File: config.mk
export PLATFORM = asap7
export DESIGN_NAME = lamp_driver_flat
export DESIGN_NICKNAME = d
export VERILOG_FILES = /design/src/rtl/lamp_driver_if.sv /design/src/rtl/lamp_driver.sv /design/src/flat_wrapper.sv
export SDC_FILE = /design/constraint.sdc
export NUM_CORES = 1
export LEC_CHECK = 0
export ABC_AREA = 1
export BUFFER_PORTS_ARGS = -buffer_cell BUFx2_ASAP7_75t_R
export CORE_UTILIZATION = 45
export CORNER = TC
export CTS_CLUSTER_DIAMETER = 30
export DETAILED_ROUTE_END_ITERATION = 10
export PLACE_DENSITY_LB_ADDON = 0.08
export REMOVE_ABC_BUFFERS = 1
export SYNTH_ARGS = -nofsm -noshare
export SYNTH_HDL_FRONTEND = slang
export SYNTH_SLANG_ARGS = --single-unit
File: constraint.sdc
# times in ps, capacitances in fF
create_clock -name Clk -period 230 [get_ports Clk]
set_input_delay 23 -clock Clk [delete_from_list [all_inputs] [get_ports Clk]]
set_output_delay 23 -clock Clk [all_outputs]
set_load 1 [all_outputs]
File: src/rtl/lamp_driver_if.sv
// lamp_driver_if: request/lamp bundle between the traffic controller and the
// lamp driver.
//   master : controller side, drives the 11 light requests and ClearConflict,
//            reads the lamp enables, BlinkPhase and Conflict.
//   slave  : lamp_driver side.
// Optional macro LAMP_SENSE_EN adds LampSense[7:0] (master -> slave) and
// LampFault (slave -> master).
interface lamp_driver_if;
   logic GreenA, YellowA, RedA, FlashingYellowA;
   logic GreenB, YellowB, RedB, FlashingYellowB;
   logic RedCrossing, GreenCrossing, FlashingGreenCrossing;
   logic ClearConflict;
   logic LampGA, LampYA, LampRA, LampGB, LampYB, LampRB, LampRC, LampGC;
   logic BlinkPhase;
   logic Conflict;
`ifdef LAMP_SENSE_EN
   logic [7:0] LampSense;
   logic       LampFault;
`endif

   modport master (
      output GreenA, YellowA, RedA, FlashingYellowA,
      output GreenB, YellowB, RedB, FlashingYellowB,
      output RedCrossing, GreenCrossing, FlashingGreenCrossing,
      output ClearConflict,
`ifdef LAMP_SENSE_EN
      output LampSense,
      input  LampFault,
`endif
      input  LampGA, LampYA, LampRA, LampGB, LampYB, LampRB, LampRC, LampGC,
      input  BlinkPhase, Conflict
   );

   modport slave (
      input  GreenA, YellowA, RedA, FlashingYellowA,
      input  GreenB, YellowB, RedB, FlashingYellowB,
      input  RedCrossing, GreenCrossing, FlashingGreenCrossing,
      input  ClearConflict,
`ifdef LAMP_SENSE_EN
      input  LampSense,
      output LampFault,
`endif
      output LampGA, LampYA, LampRA, LampGB, LampYB, LampRB, LampRC, LampGC,
      output BlinkPhase, Conflict
   );
endinterface

File: src/rtl/lamp_driver.sv
// lamp_driver: converts the controller's light requests into registered lamp
// enables, generates the flash waveform and acts as a safety monitor that
// latches a flashing-yellow lockout on conflicting or dark request patterns.
// Ports:
//   Clk  - clock, all registers update on the falling edge
//   Rst  - asynchronous active-high reset (all-red, RUN)
//   bus  - lamp_driver_if.slave: requests, ClearConflict, lamp enables,
//          BlinkPhase, Conflict
// Optional macro LAMP_SENSE_EN: lamp current-sense monitoring (LampSense,
// LampFault); a persistent dark-while-enabled lamp also forces lockout.
module lamp_driver #(
   parameter int unsigned BLINK_HALF   = 4,
   parameter int unsigned CONFLICT_CYC = 2,
   parameter int unsigned CW           = 4
) (
   input  logic          Clk,
   input  logic          Rst,
   lamp_driver_if.slave  bus
);

   typedef enum logic {RUN, LOCKOUT} state_t;

   localparam logic [CW-1:0] BLINK_LAST = CW'(BLINK_HALF - 1);
   localparam logic [CW-1:0] CONF_MAX   = CW'(CONFLICT_CYC);

   // Lamp vector bit order: GA, YA, RA, GB, YB, RB, RC, GC (bit 0 first).
   localparam logic [7:0] LAMP_RESET = 8'b0110_0100;

   state_t        state_q, state_d;
   logic [CW-1:0] blink_cnt_q, blink_cnt_d;
   logic [CW-1:0] conf_cnt_q, conf_cnt_d;
   logic          phase_q, phase_d;
   logic [7:0]    lamp_q, lamp_d;

   logic flash, conflict, dark, bad, clear_ok, trip;

`ifdef LAMP_SENSE_EN
   logic [CW-1:0] fault_cnt_q, fault_cnt_d;
   logic          fault_q, fault_d;
   logic          lamp_fail;
`endif

   assign conflict = bus.GreenA & (bus.GreenB | bus.GreenCrossing | bus.FlashingGreenCrossing);
   assign dark     = ~(bus.GreenA | bus.YellowA | bus.RedA | bus.FlashingYellowA)
                   | ~(bus.GreenB | bus.YellowB | bus.RedB | bus.FlashingYellowB);
   assign bad      = conflict | dark;
   assign flash    = bus.FlashingYellowA | bus.FlashingYellowB | bus.FlashingGreenCrossing
                   | (state_q == LOCKOUT);
   assign clear_ok = (state_q == LOCKOUT) & bus.ClearConflict & ~bad;

   always_comb begin
      state_d     = state_q;
      blink_cnt_d = blink_cnt_q;
      phase_d     = phase_q;
      conf_cnt_d  = '0;
      lamp_d      = '0;

      if (bad)
         conf_cnt_d = (conf_cnt_q == CONF_MAX) ? conf_cnt_q : conf_cnt_q + CW'(1);

`ifdef LAMP_SENSE_EN
      lamp_fail   = |(lamp_q & ~bus.LampSense);
      fault_cnt_d = '0;
      if (lamp_fail)
         fault_cnt_d = (fault_cnt_q == CONF_MAX) ? fault_cnt_q : fault_cnt_q + CW'(1);
      fault_d = fault_q | (fault_cnt_d == CONF_MAX);
      if (clear_ok) begin
         fault_d     = 1'b0;
         fault_cnt_d = '0;
      end
      trip = (conf_cnt_d == CONF_MAX) | fault_d;
`else
      trip = (conf_cnt_d == CONF_MAX);
`endif

      unique case (state_q)
         RUN:     if (trip)     state_d = LOCKOUT;
         LOCKOUT: if (clear_ok) state_d = RUN;
         default:               state_d = RUN;
      endcase

      if (!flash) begin
         blink_cnt_d = '0;
         phase_d     = 1'b1;
      end else if (blink_cnt_q == BLINK_LAST) begin
         blink_cnt_d = '0;
         phase_d     = ~phase_q;
      end else begin
         blink_cnt_d = blink_cnt_q + CW'(1);
      end

      if (state_q == RUN && state_d == LOCKOUT) begin
         blink_cnt_d = '0;
         phase_d     = 1'b1;
      end

      // Lamps gate on the BlinkPhase value present at the sampling edge, so a
      // fresh flash request shows a full BLINK_HALF lit half on the lamps.
      if (state_d == LOCKOUT) begin
         lamp_d[1] = phase_q;
         lamp_d[4] = phase_q;
      end else begin
         lamp_d[0] = bus.GreenA;
         lamp_d[1] = bus.YellowA | (bus.FlashingYellowA & phase_q);
         lamp_d[2] = bus.RedA;
         lamp_d[3] = bus.GreenB;
         lamp_d[4] = bus.YellowB | (bus.FlashingYellowB & phase_q);
         lamp_d[5] = bus.RedB;
         lamp_d[6] = bus.RedCrossing;
         lamp_d[7] = bus.GreenCrossing | (bus.FlashingGreenCrossing & phase_q);
      end
   end

   always_ff @(negedge Clk or posedge Rst) begin
      if (Rst) begin
         state_q     <= RUN;
         blink_cnt_q <= '0;
         conf_cnt_q  <= '0;
         phase_q     <= 1'b1;
         lamp_q      <= LAMP_RESET;
      end else begin
         state_q     <= state_d;
         blink_cnt_q <= blink_cnt_d;
         conf_cnt_q  <= conf_cnt_d;
         phase_q     <= phase_d;
         lamp_q      <= lamp_d;
      end
   end

`ifdef LAMP_SENSE_EN
   always_ff @(negedge Clk or posedge Rst) begin
      if (Rst) begin
         fault_cnt_q <= '0;
         fault_q     <= 1'b0;
      end else begin
         fault_cnt_q <= fault_cnt_d;
         fault_q     <= fault_d;
      end
   end
   assign bus.LampFault = fault_q;
`endif

   assign bus.LampGA     = lamp_q[0];
   assign bus.LampYA     = lamp_q[1];
   assign bus.LampRA     = lamp_q[2];
   assign bus.LampGB     = lamp_q[3];
   assign bus.LampYB     = lamp_q[4];
   assign bus.LampRB     = lamp_q[5];
   assign bus.LampRC     = lamp_q[6];
   assign bus.LampGC     = lamp_q[7];
   assign bus.BlinkPhase = phase_q;
   assign bus.Conflict   = (state_q == LOCKOUT);

endmodule

File: src/flat_wrapper.sv
// flat-port wrapper written by rule: the top's interface ports become plain ports
module lamp_driver_flat 
#(
   parameter int unsigned BLINK_HALF   = 4,
   parameter int unsigned CONFLICT_CYC = 2,
   parameter int unsigned CW           = 4
)
  (Clk, Rst, bus_GreenA, bus_YellowA, bus_RedA, bus_FlashingYellowA, bus_GreenB, bus_YellowB, bus_RedB, bus_FlashingYellowB, bus_RedCrossing, bus_GreenCrossing, bus_FlashingGreenCrossing, bus_ClearConflict, bus_LampGA, bus_LampYA, bus_LampRA, bus_LampGB, bus_LampYB, bus_LampRB, bus_LampRC, bus_LampGC, bus_BlinkPhase, bus_Conflict);
  lamp_driver_if bus_i ();
  input  logic Clk;
  input  logic Rst;
  input wire logic [$bits(bus_i.GreenA)-1:0] bus_GreenA;
  input wire logic [$bits(bus_i.YellowA)-1:0] bus_YellowA;
  input wire logic [$bits(bus_i.RedA)-1:0] bus_RedA;
  input wire logic [$bits(bus_i.FlashingYellowA)-1:0] bus_FlashingYellowA;
  input wire logic [$bits(bus_i.GreenB)-1:0] bus_GreenB;
  input wire logic [$bits(bus_i.YellowB)-1:0] bus_YellowB;
  input wire logic [$bits(bus_i.RedB)-1:0] bus_RedB;
  input wire logic [$bits(bus_i.FlashingYellowB)-1:0] bus_FlashingYellowB;
  input wire logic [$bits(bus_i.RedCrossing)-1:0] bus_RedCrossing;
  input wire logic [$bits(bus_i.GreenCrossing)-1:0] bus_GreenCrossing;
  input wire logic [$bits(bus_i.FlashingGreenCrossing)-1:0] bus_FlashingGreenCrossing;
  input wire logic [$bits(bus_i.ClearConflict)-1:0] bus_ClearConflict;
  output wire logic [$bits(bus_i.LampGA)-1:0] bus_LampGA;
  output wire logic [$bits(bus_i.LampYA)-1:0] bus_LampYA;
  output wire logic [$bits(bus_i.LampRA)-1:0] bus_LampRA;
  output wire logic [$bits(bus_i.LampGB)-1:0] bus_LampGB;
  output wire logic [$bits(bus_i.LampYB)-1:0] bus_LampYB;
  output wire logic [$bits(bus_i.LampRB)-1:0] bus_LampRB;
  output wire logic [$bits(bus_i.LampRC)-1:0] bus_LampRC;
  output wire logic [$bits(bus_i.LampGC)-1:0] bus_LampGC;
  output wire logic [$bits(bus_i.BlinkPhase)-1:0] bus_BlinkPhase;
  output wire logic [$bits(bus_i.Conflict)-1:0] bus_Conflict;
  assign bus_i.GreenA = bus_GreenA;
  assign bus_i.YellowA = bus_YellowA;
  assign bus_i.RedA = bus_RedA;
  assign bus_i.FlashingYellowA = bus_FlashingYellowA;
  assign bus_i.GreenB = bus_GreenB;
  assign bus_i.YellowB = bus_YellowB;
  assign bus_i.RedB = bus_RedB;
  assign bus_i.FlashingYellowB = bus_FlashingYellowB;
  assign bus_i.RedCrossing = bus_RedCrossing;
  assign bus_i.GreenCrossing = bus_GreenCrossing;
  assign bus_i.FlashingGreenCrossing = bus_FlashingGreenCrossing;
  assign bus_i.ClearConflict = bus_ClearConflict;
  assign bus_LampGA = bus_i.LampGA;
  assign bus_LampYA = bus_i.LampYA;
  assign bus_LampRA = bus_i.LampRA;
  assign bus_LampGB = bus_i.LampGB;
  assign bus_LampYB = bus_i.LampYB;
  assign bus_LampRB = bus_i.LampRB;
  assign bus_LampRC = bus_i.LampRC;
  assign bus_LampGC = bus_i.LampGC;
  assign bus_BlinkPhase = bus_i.BlinkPhase;
  assign bus_Conflict = bus_i.Conflict;
  lamp_driver #(.BLINK_HALF(BLINK_HALF), .CONFLICT_CYC(CONFLICT_CYC), .CW(CW)) u_core (.Clk(Clk), .Rst(Rst), .bus(bus_i));
endmodule
==> impl_metrics.env, run 1 <==
export IMPL_routed_via_count=1143
export IMPL_setup_ws_ps=-68.4
export IMPL_grt_pass1_wl_um=475
export IMPL_clk_latency_ps=61
export IMPL_yosysUniqueCellTypes=18
export IMPL_hold_buffers=0
export IMPL_ys_seq_area_frac=0.469
export IMPL_cts_root_buf="BUFx2"
export IMPL_wl_m4_um=32
export IMPL_cellPowerDensity_nw_per_um2=21500
export IMPL_crit_path_max_fanout=2
export IMPL_status="finished, violations left"
export IMPL_start_util=0.480
export IMPL_power_mw=0.506
export IMPL_worstPathRequired_ps=207
export IMPL_die_area_um2=59.1
export IMPL_antenna_cells=0
export IMPL_finClkSkew_ps=5.51
export IMPL_end_kind="output pin"
export IMPL_grt_max_degree=19
export IMPL_setup_worst_path_start_class="flop"
export IMPL_syn_instance_count=107
export IMPL_core_um2=30.3
export IMPL_fp_dieW_um=7.69
export IMPL_cts_tree="built"
export IMPL_syn2layout_area_growth_pct=61.2
export IMPL_clock_sinks=18
export IMPL_max_cap_violations=0
export IMPL_ys_seq_elements=18
export IMPL_setup_viol=24
export IMPL_fin_setup_tns_ps=-802
export IMPL_worst_pin_slew_ps=51.4
export IMPL_drtIter0Drc=16
export IMPL_pre_cts_ws_ps=-108
export IMPL_wl_per_cell_um=1.17
export IMPL_dp_hpwl_um=213
export IMPL_dr_wl_m3_um=135
export IMPL_drt_pass1_iterations=2
export IMPL_die_h_um=7.69
export IMPL_avgSynthCellArea_um2=0.136
export IMPL_drive_above_1_share=0.413
export IMPL_cts_buffers=3
export IMPL_min_delay_path_class="reg -> reg"
export IMPL_gp_congestion=0.462
export IMPL_h_tree_depth=1
export IMPL_slew_headroom=0.839
export IMPL_hold_violations=0
export IMPL_ios=24
export IMPL_grt_overflow_total=0
export IMPL_clk_pin_slew_ps=14
export IMPL_ys_warn_count=1
export IMPL_rsz0062_at_grt="yes"
export IMPL_viasPerCell=4.84
export IMPL_grt_pass1_vias=1203
export IMPL_netlist_area_um2=14.6
export IMPL_wirelength_m2_um=98
export IMPL_irDropWorstVdd_mv=14.4
export IMPL_drc_errors=0
export IMPL_critPathKind="reg -> out"
export IMPL_grtUsageTotal=0.0620
export IMPL_arrival_ps=275
export IMPL_clockBufferDepth=2
export IMPL_finalMaxSlewViolations=0
export IMPL_drtAntennaViolNets=0
export IMPL_nets=211
export IMPL_wl_um=275
export IMPL_post_route_util=0.774
export IMPL_portBuffers=23
export IMPL_violations="setup timing"
export IMPL_p_leak_nw=18.1
export IMPL_rows=20
routing by layer:
layer,up-vias,share of wire,GRT usage
M1,476,-,-
M2,589,0.36,0.117
M3,62,0.49,0.128
M4,16,0.12,0.0367
M5,0,0.033,0.0216
M6,0,0,0
M7,-,0,0
timing repair:
item,CTS,global route
resized for setup,48,2
hold endpoints to repair,0,0
cloned,1,0
pin swaps,30,11
setup endpoints to repair,24,24
setup buffers,2,2
final cells by class:
cell class	instances	area, um2
inverter	25	1.14
timing repair buffer	50	5.38
clock buffer	4	0.423
sequential	18	6.82
fill	163	6.87
multi-input combinational	63	6.95
clock inverter	18	0.787
tap	40	1.17
tie	18	0.787
logic make-up (layout without fill, tap and decap cells):
group                     after synthesis  count (layout)  synth area share
and+or+nand+nor                        43              43             0.287
other                                   1              18           0.00301
xor gates and xnor gates                5               5            0.0551
AOI/OAI and AO/OA                      14              15             0.108
DFF                                    18              18             0.469
buffers and inverters                  26              97            0.0782
synth_stat cells:
library cell	number	area share
NOR2x1	12	0.072
OR3x1	1	0.0060
OR4x1	1	0.0070
DFFASRHQNx1	18	0.47
NAND3x1	1	0.011
AOI22x1	1	0.010
NAND2x1	14	0.084
OA211x2	1	0.0080
AOI21x1	7	0.056
NOR2x2	2	0.020
TIEHIx1	1	0.0030
OAI21x1	2	0.016
NOR3x2	1	0.020
AND2x2	10	0.060
AND3x1	1	0.0060
AO21x1	3	0.018
XOR2x2	5	0.055
INVx1	26	0.078
path summary, 6_finish.rpt:
kind,slack [ps],startpoint,cells past startpoint,end
setup / recovery,-68,u_core.bus.Conflict,2,bus_Conflict
max in group asynchronous,98,Rst,3,u_core.bus.BlinkPhase
hold / removal,82,u_core.blink_cnt_q[0],1,u_core.blink_cnt_q[0]
min in group asynchronous,97,Rst,3,u_core.lamp_q[0]
setup reg to reg,-22,u_core.conf_cnt_q[1],8,u_core.blink_cnt_q[0]
hold reg to reg,82,u_core.blink_cnt_q[0],1,u_core.blink_cnt_q[0]
flip-flops by register name, indices dropped and copies added, names as in the netlist:
name	cells
u_core.lamp_q	8
u_core.bus.BlinkPhase	1
u_core.bus.Conflict	1
u_core.conf_cnt_q	4
u_core.blink_cnt_q	4
metrics by stage:
step                      hold WS [ps]  cell area (um2)  instances
after floorplan                   78.1             15.3        124
after global placement            81.8             20.2        210
after detailed placement          83.3             20.2        210
after CTS                         82.7             23.1        234
after global routing              85.6             23.5        236
final                             82.3             23.5        236
worst max-delay path, stage by stage, from the launching register on:
cell,delay [ps]
DFFASRHQNx1,61
INVx1,18
BUFx3,21
layout by cell type, fill, tap and decap left out, drive strengths merged:
| cell | count |
|---|---|
| OR4 | 1 |
| TIEHI | 18 |
| OR3 | 1 |
| AND3 | 1 |
| NAND2 | 14 |
| INV | 43 |
| XOR2 | 5 |
| NOR2 | 14 |
| AOI21 | 8 |
| NAND3 | 1 |
| DFFASRHQN | 18 |
| AND2 | 10 |
| NOR3 | 1 |
| AOI22 | 1 |
| OAI21 | 2 |
| OA211 | 1 |
| AO21 | 3 |
| BUF | 54 |
where the power goes:
part | switching [mW] | total, mW | internal (mW)
Combinational | 0.106 | 0.248 | 0.143
Clock | 0.0546 | 0.0995 | 0.0449
Sequential | 0.0240 | 0.158 | 0.134
(Power assumes the default switching activity.)
==> run 2, diff against run 1 <==
Settings changed: RECOVER_POWER from default to 100.
==> impl_metrics.env, run 2 (synthesized netlist as in run 1, its figures left out) <==
export IMPL_status="finished, violations left"
export IMPL_violations="setup timing"
export IMPL_critPathKind="reg -> out"
export IMPL_end_kind="output pin"
export IMPL_rows=20
export IMPL_multi_input_area_um2=6.90
export IMPL_clock_sinks=18
export IMPL_wl_per_cell_um=1.17
export IMPL_clockBufferDepth=2
export IMPL_stdcell_count=236
export IMPL_irDropWorstVdd_mv=14.4
export IMPL_crit_path_max_fanout=2
export IMPL_drtIter0Drc=16
export IMPL_routed_via_count=1130
export IMPL_grt_max_degree=19
export IMPL_cellPowerDensity_nw_per_um2=21600
export IMPL_clk_latency_ps=61
export IMPL_fin_setup_tns_ps=-852
export IMPL_max_cap_violations=0
export IMPL_p_leak_nw=17.8
export IMPL_clk_pin_slew_ps=14
export IMPL_placedCellCount=210
export IMPL_setup_worst_path_start_class="flop"
export IMPL_nets=211
export IMPL_worstPathRequired_ps=207
export IMPL_grt_pass1_wl_um=475
export IMPL_setup_viol=24
export IMPL_drive_above_1_share=0.408
export IMPL_grt_pass1_vias=1203
export IMPL_fill_cells=161
export IMPL_start_util=0.480
export IMPL_layout_common_cells="40 x INVx1, 34 x BUFx3, 18 x DFFASRHQNx1, 18 x TIEHIx1, 14 x NAND2x1"
export IMPL_worst_pin_slew_ps=84.7
export IMPL_cts_buffers=3
export IMPL_antenna_cells=0
export IMPL_wl_um=275
export IMPL_syn2layout_area_growth_pct=60.0
export IMPL_r2r_end="u_core.blink_cnt_q[0]"
export IMPL_h_tree_depth=1
export IMPL_cp_startpoint="u_core.bus.Conflict"
export IMPL_finalMaxSlewViolations=0
export IMPL_slew_headroom=0.735
export IMPL_endpoint="bus_Conflict"
export IMPL_grt_overflow_total=0
export IMPL_drtAntennaViolNets=0
export IMPL_drt_pass1_iterations=2
export IMPL_arrival_ps=275
export IMPL_fp_dieW_um=7.69
export IMPL_min_delay_path_class="reg -> reg"
export IMPL_viasPerCell=4.79
export IMPL_reg2reg_slack_ps=-22
export IMPL_cts_root_buf="BUFx2"
export IMPL_drc_errors=0
export IMPL_cts_tree="built"
export IMPL_dp_hpwl_um=213
export IMPL_r2r_start="u_core.conf_cnt_q[1]"
export IMPL_largest_register="u_core.lamp_q"
export IMPL_die_h_um=7.69
export IMPL_grtUsageTotal=0.0620
export IMPL_ios=24
export IMPL_r2r_cells=7
export IMPL_seq_area_um2=6.82
export IMPL_portBuffers=23
export IMPL_hold_violations=0
export IMPL_gp_congestion=0.462
export IMPL_largest_reg_flops=8
export IMPL_core_um2=30.3
export IMPL_rsz0062_at_grt="yes"
export IMPL_setup_ws_ps=-68.4
export IMPL_final_common_cell="INVx1"
export IMPL_hold_buffers=0
export IMPL_finClkSkew_ps=5.53
export IMPL_top_regs="u_core.lamp_q x8, u_core.blink_cnt_q x4, u_core.conf_cnt_q x4"
export IMPL_die_area_um2=59.1
==> run 2: cell count changes in the layout (fill, tap and decap cells not counted) <==
cell,delta
BUFx3,-3
BUFx2,+4
NOR2x1,+1
BUFx6f,-1
NOR2x2,-1
==> run 2: area by class of cell <==
cell class | instances | share of cell area
clock buffers | 4 | 0.0182
clock inverters | 18 | 0.0338
inverters | 25 | 0.0488
multi-input cells | 63 | 0.296
flip-flops and latches | 18 | 0.293
well taps | 40 | 0.0501
tie cells | 18 | 0.0338
repair buffers | 50 | 0.226
==> run 2: worst min path at each step <==
stage                                      from  depth (start not counted)  slack [ps]                     to
after CTS                 u_core.blink_cnt_q[0]                          1          83  u_core.blink_cnt_q[0]
after detailed placement  u_core.blink_cnt_q[0]                          1          83  u_core.blink_cnt_q[0]
after global placement    u_core.blink_cnt_q[0]                          1          82  u_core.blink_cnt_q[0]
final                     u_core.blink_cnt_q[0]                          1          82  u_core.blink_cnt_q[0]
after global routing      u_core.blink_cnt_q[0]                          1          86  u_core.blink_cnt_q[0]
after floorplan           u_core.bus.BlinkPhase                          2          78  u_core.bus.BlinkPhase
==> run 2: critical path: stages, from the launching register on <==
cell         delay, ps
DFFASRHQNx1         61
INVx1               18
BUFx3               21
==> run 2: routing by layer <==
layer,GRT usage,vias up,wire length (um)
M1,-,476,-
M2,0.117,578,98
M3,0.128,62,135
M4,0.0367,14,31
M5,0.0216,0,9
M6,0,0,0
M7,0,-,0
==> run 2: power by group <==
group | internal, mW | leakage (nW) | total (mW) | switching [mW]
Combinational | 0.141 | 13.8 | 0.246 | 0.105
Sequential | 0.134 | 3.06 | 0.158 | 0.0239
Clock | 0.0449 | 0.972 | 0.0995 | 0.0546
Total | 0.319 | 17.8 | 0.503 | 0.184
==> run 2: what timing repair did <==
action                     CTS  global route
setup endpoints to repair   24            24
setup buffers                2             2
gates cloned                 1             0
gates resized for setup     48             2
pin swaps                   30            11
==> run 2: per-stage QoR <==
step / util / hold slack (ps) / power, mW / setup slack (ps) / instance area (um2)
4_1_cts: 0.760 / 82.7 / 0.502 / -67.6 / 23.1
6_report: 0.768 / 82.3 / 0.503 / -68.4 / 23.3
2_1_floorplan: - / 78.1 / 0.326 / -80.9 / 15.3
5_1_grt: 0.768 / 85.6 / 0.528 / -77.3 / 23.3
3_5_place_dp: 0.666 / 83.3 / 0.397 / -108 / 20.2
3_3_place_gp: 0.666 / 81.8 / 0.394 / -104 / 20.2
==> run 3, diff against run 2 <==
Settings changed: ABC_AREA 1 to default, SKIP_CTS_REPAIR_TIMING from default to 1.
==> impl_metrics.env, run 3 <==
export IMPL_status="finished, violations left"
export IMPL_violations="setup timing"
export IMPL_ys_seq_elements=18
export IMPL_antenna_cells=0
export IMPL_core_um2=26.9
export IMPL_ios=24
export IMPL_fin_setup_tns_ps=-1441
export IMPL_synth_most_common_cell="INVx1"
export IMPL_grt_pass1_vias=1071
export IMPL_cts_tree="built"
export IMPL_ys_warn_count=1
export IMPL_crit_path_top_delay_cell="OR5x2"
export IMPL_arrival_ps=220
export IMPL_drt_pass1_iterations=2
export IMPL_largest_reg_flops=8
export IMPL_final_common_cell="INVx1"
export IMPL_clockBufferDepth=2
export IMPL_cts_root_buf="BUFx2"
export IMPL_portBuffers=23
export IMPL_critPathKind="in -> reg"
export IMPL_die_h_um=7.27
export IMPL_wl_per_cell_um=1.19
export IMPL_place_area_um2=17.6
export IMPL_setup_ws_ps=-69.1
export IMPL_clock_sinks=18
export IMPL_h_tree_depth=1
export IMPL_clk_pin_slew_ps=14
export IMPL_dp_hpwl_um=187
export IMPL_grt_pass1_wl_um=402
export IMPL_worst_pin_slew_ps=85.5
export IMPL_multi_input_area_um2=4.53
export IMPL_setup_viol=28
export IMPL_drtAntennaViolNets=0
export IMPL_dr_wl_m3_um=120
export IMPL_crit_path_cell_trace="BUFx3, OR4x1, OA211x2, OR5x2, AND3x1, OAI22x1"
export IMPL_yosys_area_top_type="DFFASRHQNx1"
export IMPL_irDropWorstVdd_mv=8.83
export IMPL_grtUsageTotal=0.0602
export IMPL_wl_m4_um=28
export IMPL_slew_headroom=0.733
export IMPL_setup_worst_path_start_class="primary input"
export IMPL_cellPowerDensity_nw_per_um2=22000
export IMPL_avgSynthCellArea_um2=0.149
export IMPL_drtIter0Drc=9
export IMPL_synth_common_cells="21 x INVx1, 18 x DFFASRHQNx1, 15 x AND3x1"
export IMPL_die_area_um2=52.8
export IMPL_min_delay_path_class="reg -> reg"
export IMPL_crit_path_max_fanout=7
export IMPL_post_route_util=0.713
export IMPL_syn_instance_count=84
export IMPL_p_leak_nw=13.7
export IMPL_ys_seq_area_frac=0.547
export IMPL_drive_above_1_share=0.364
export IMPL_max_cap_violations=0
export IMPL_grt_max_degree=19
export IMPL_wirelength_m2_um=77
export IMPL_hold_violations=0
export IMPL_grt_overflow_total=0
export IMPL_end_kind="flop"
export IMPL_top_regs="u_core.lamp_q x8, u_core.blink_cnt_q x4, u_core.conf_cnt_q x4"
export IMPL_fill_cells=148
export IMPL_synth_area_leaders="DFFASRHQNx1 55%, AND3x1 11%, INVx1 7.4%"
export IMPL_start_util=0.464
export IMPL_largest_register="u_core.lamp_q"
export IMPL_netlist_area_um2=12.5
export IMPL_synth_flop_cell="DFFASRHQNx1"
export IMPL_routed_via_count=1001
export IMPL_finalMaxSlewViolations=0
export IMPL_worstPathRequired_ps=151
export IMPL_clk_latency_ps=61
export IMPL_async_flop_share=1.00
export IMPL_fin_area_um2=19.2
export IMPL_synth_top_area_frac=0.547
export IMPL_viasPerCell=5.01
export IMPL_yosysUniqueCellTypes=22
export IMPL_fp_dieW_um=7.27
export IMPL_rsz0062_at_grt="yes"
export IMPL_wl_um=238
export IMPL_cp_slowest_stage_delay_ps=67
export IMPL_syn2layout_area_growth_pct=53.5
export IMPL_nets=178
export IMPL_gp_congestion=0.458
export IMPL_finClkSkew_ps=7.09
export IMPL_drc_errors=0
export IMPL_layout_common_cells="37 x INVx1, 28 x BUFx3, 18 x DFFASRHQNx1, 18 x TIEHIx1, 15 x AND3x1"
export IMPL_cts_buffers=3
export IMPL_rows=19
export IMPL_seq_area_um2=6.82
==> run 3: cell types whose count changed after synthesis, sizes merged, moves of 5 or more <==
| cell | change |
|---|---|
| AND2 | -9 |
| AND3 | +14 |
| NAND2 | -12 |
| AOI21 | -7 |
| NOR2 | -10 |
| INV | -5 |
==> run 3: metal layers <==
layer	GRT usage	up-vias
M3	0.128	55
M5	0.0341	2
M6	0	0
M4	0.0357	16
M2	0.0993	524
M7	0	-
M1	-	404
==> run 3: through the flow <==
stage               setup WS (ps)  power (mW)  hold WS [ps]  cells
floorplan                    -132       0.268          61.9     99
global placement             -137       0.344          73.4    180
detailed placement           -139       0.347          73.9    180
CTS                         -78.5       0.407          71.1    200
global route                -73.9       0.441          73.6    200
finish                      -69.1       0.422          71.1    200
==> run 3: worst max-delay path, delay by kind of cell <==
kind,cells,cell delay [ps]
compound gates,2,52
buf+inv,1,15
simple gates,3,129
==> run 3: worst paths after layout <==
| path | startpoint | endpoint | slack (ps) | cells after the start |
|---|---|---|---|---|
| worst max register to register | u_core.conf_cnt_q[1] | u_core.lamp_q[1] | -15 | 4 |
| min in group asynchronous | Rst | u_core.conf_cnt_q[1] | 110 | 3 |
| max in group asynchronous | Rst | u_core.lamp_q[6] | 67 | 3 |
| worst min register to register | u_core.bus.BlinkPhase | u_core.lamp_q[4] | 71 | 2 |
| worst max-delay path | bus_GreenA | u_core.lamp_q[1] | -69 | 6 |
| worst min-delay path | u_core.bus.BlinkPhase | u_core.lamp_q[4] | 71 | 2 |
==> run 3: logic make-up (layout without fill, tap and decap cells) <==
logic type	Yosys count	in the layout	share of synthesized area
flip-flops	18	18	0.547
buffers and inverters	23	84	0.0923
other	1	18	0.00350
XOR/XNOR	5	5	0.0643
AO/OA/AOI/OAI	7	7	0.0643
AND/OR/NAND/NOR	30	30	0.229
==> run 3: cell type report <==
| class | count | area share |
|---|---|---|
| multi-input cells | 42 | 0.237 |
| clock buffers | 3 | 0.0114 |
| inverters | 20 | 0.0472 |
| well taps | 38 | 0.0578 |
| repair buffers | 43 | 0.209 |
| flip-flops and latches | 18 | 0.356 |
| clock inverters | 18 | 0.0411 |
| tie cells | 18 | 0.0411 |
==> run 3: report_power, final <==
part           internal, mW  switching [mW]
logic                 0.120          0.0810
clock network        0.0269          0.0528
registers             0.125          0.0170
total                 0.272           0.151
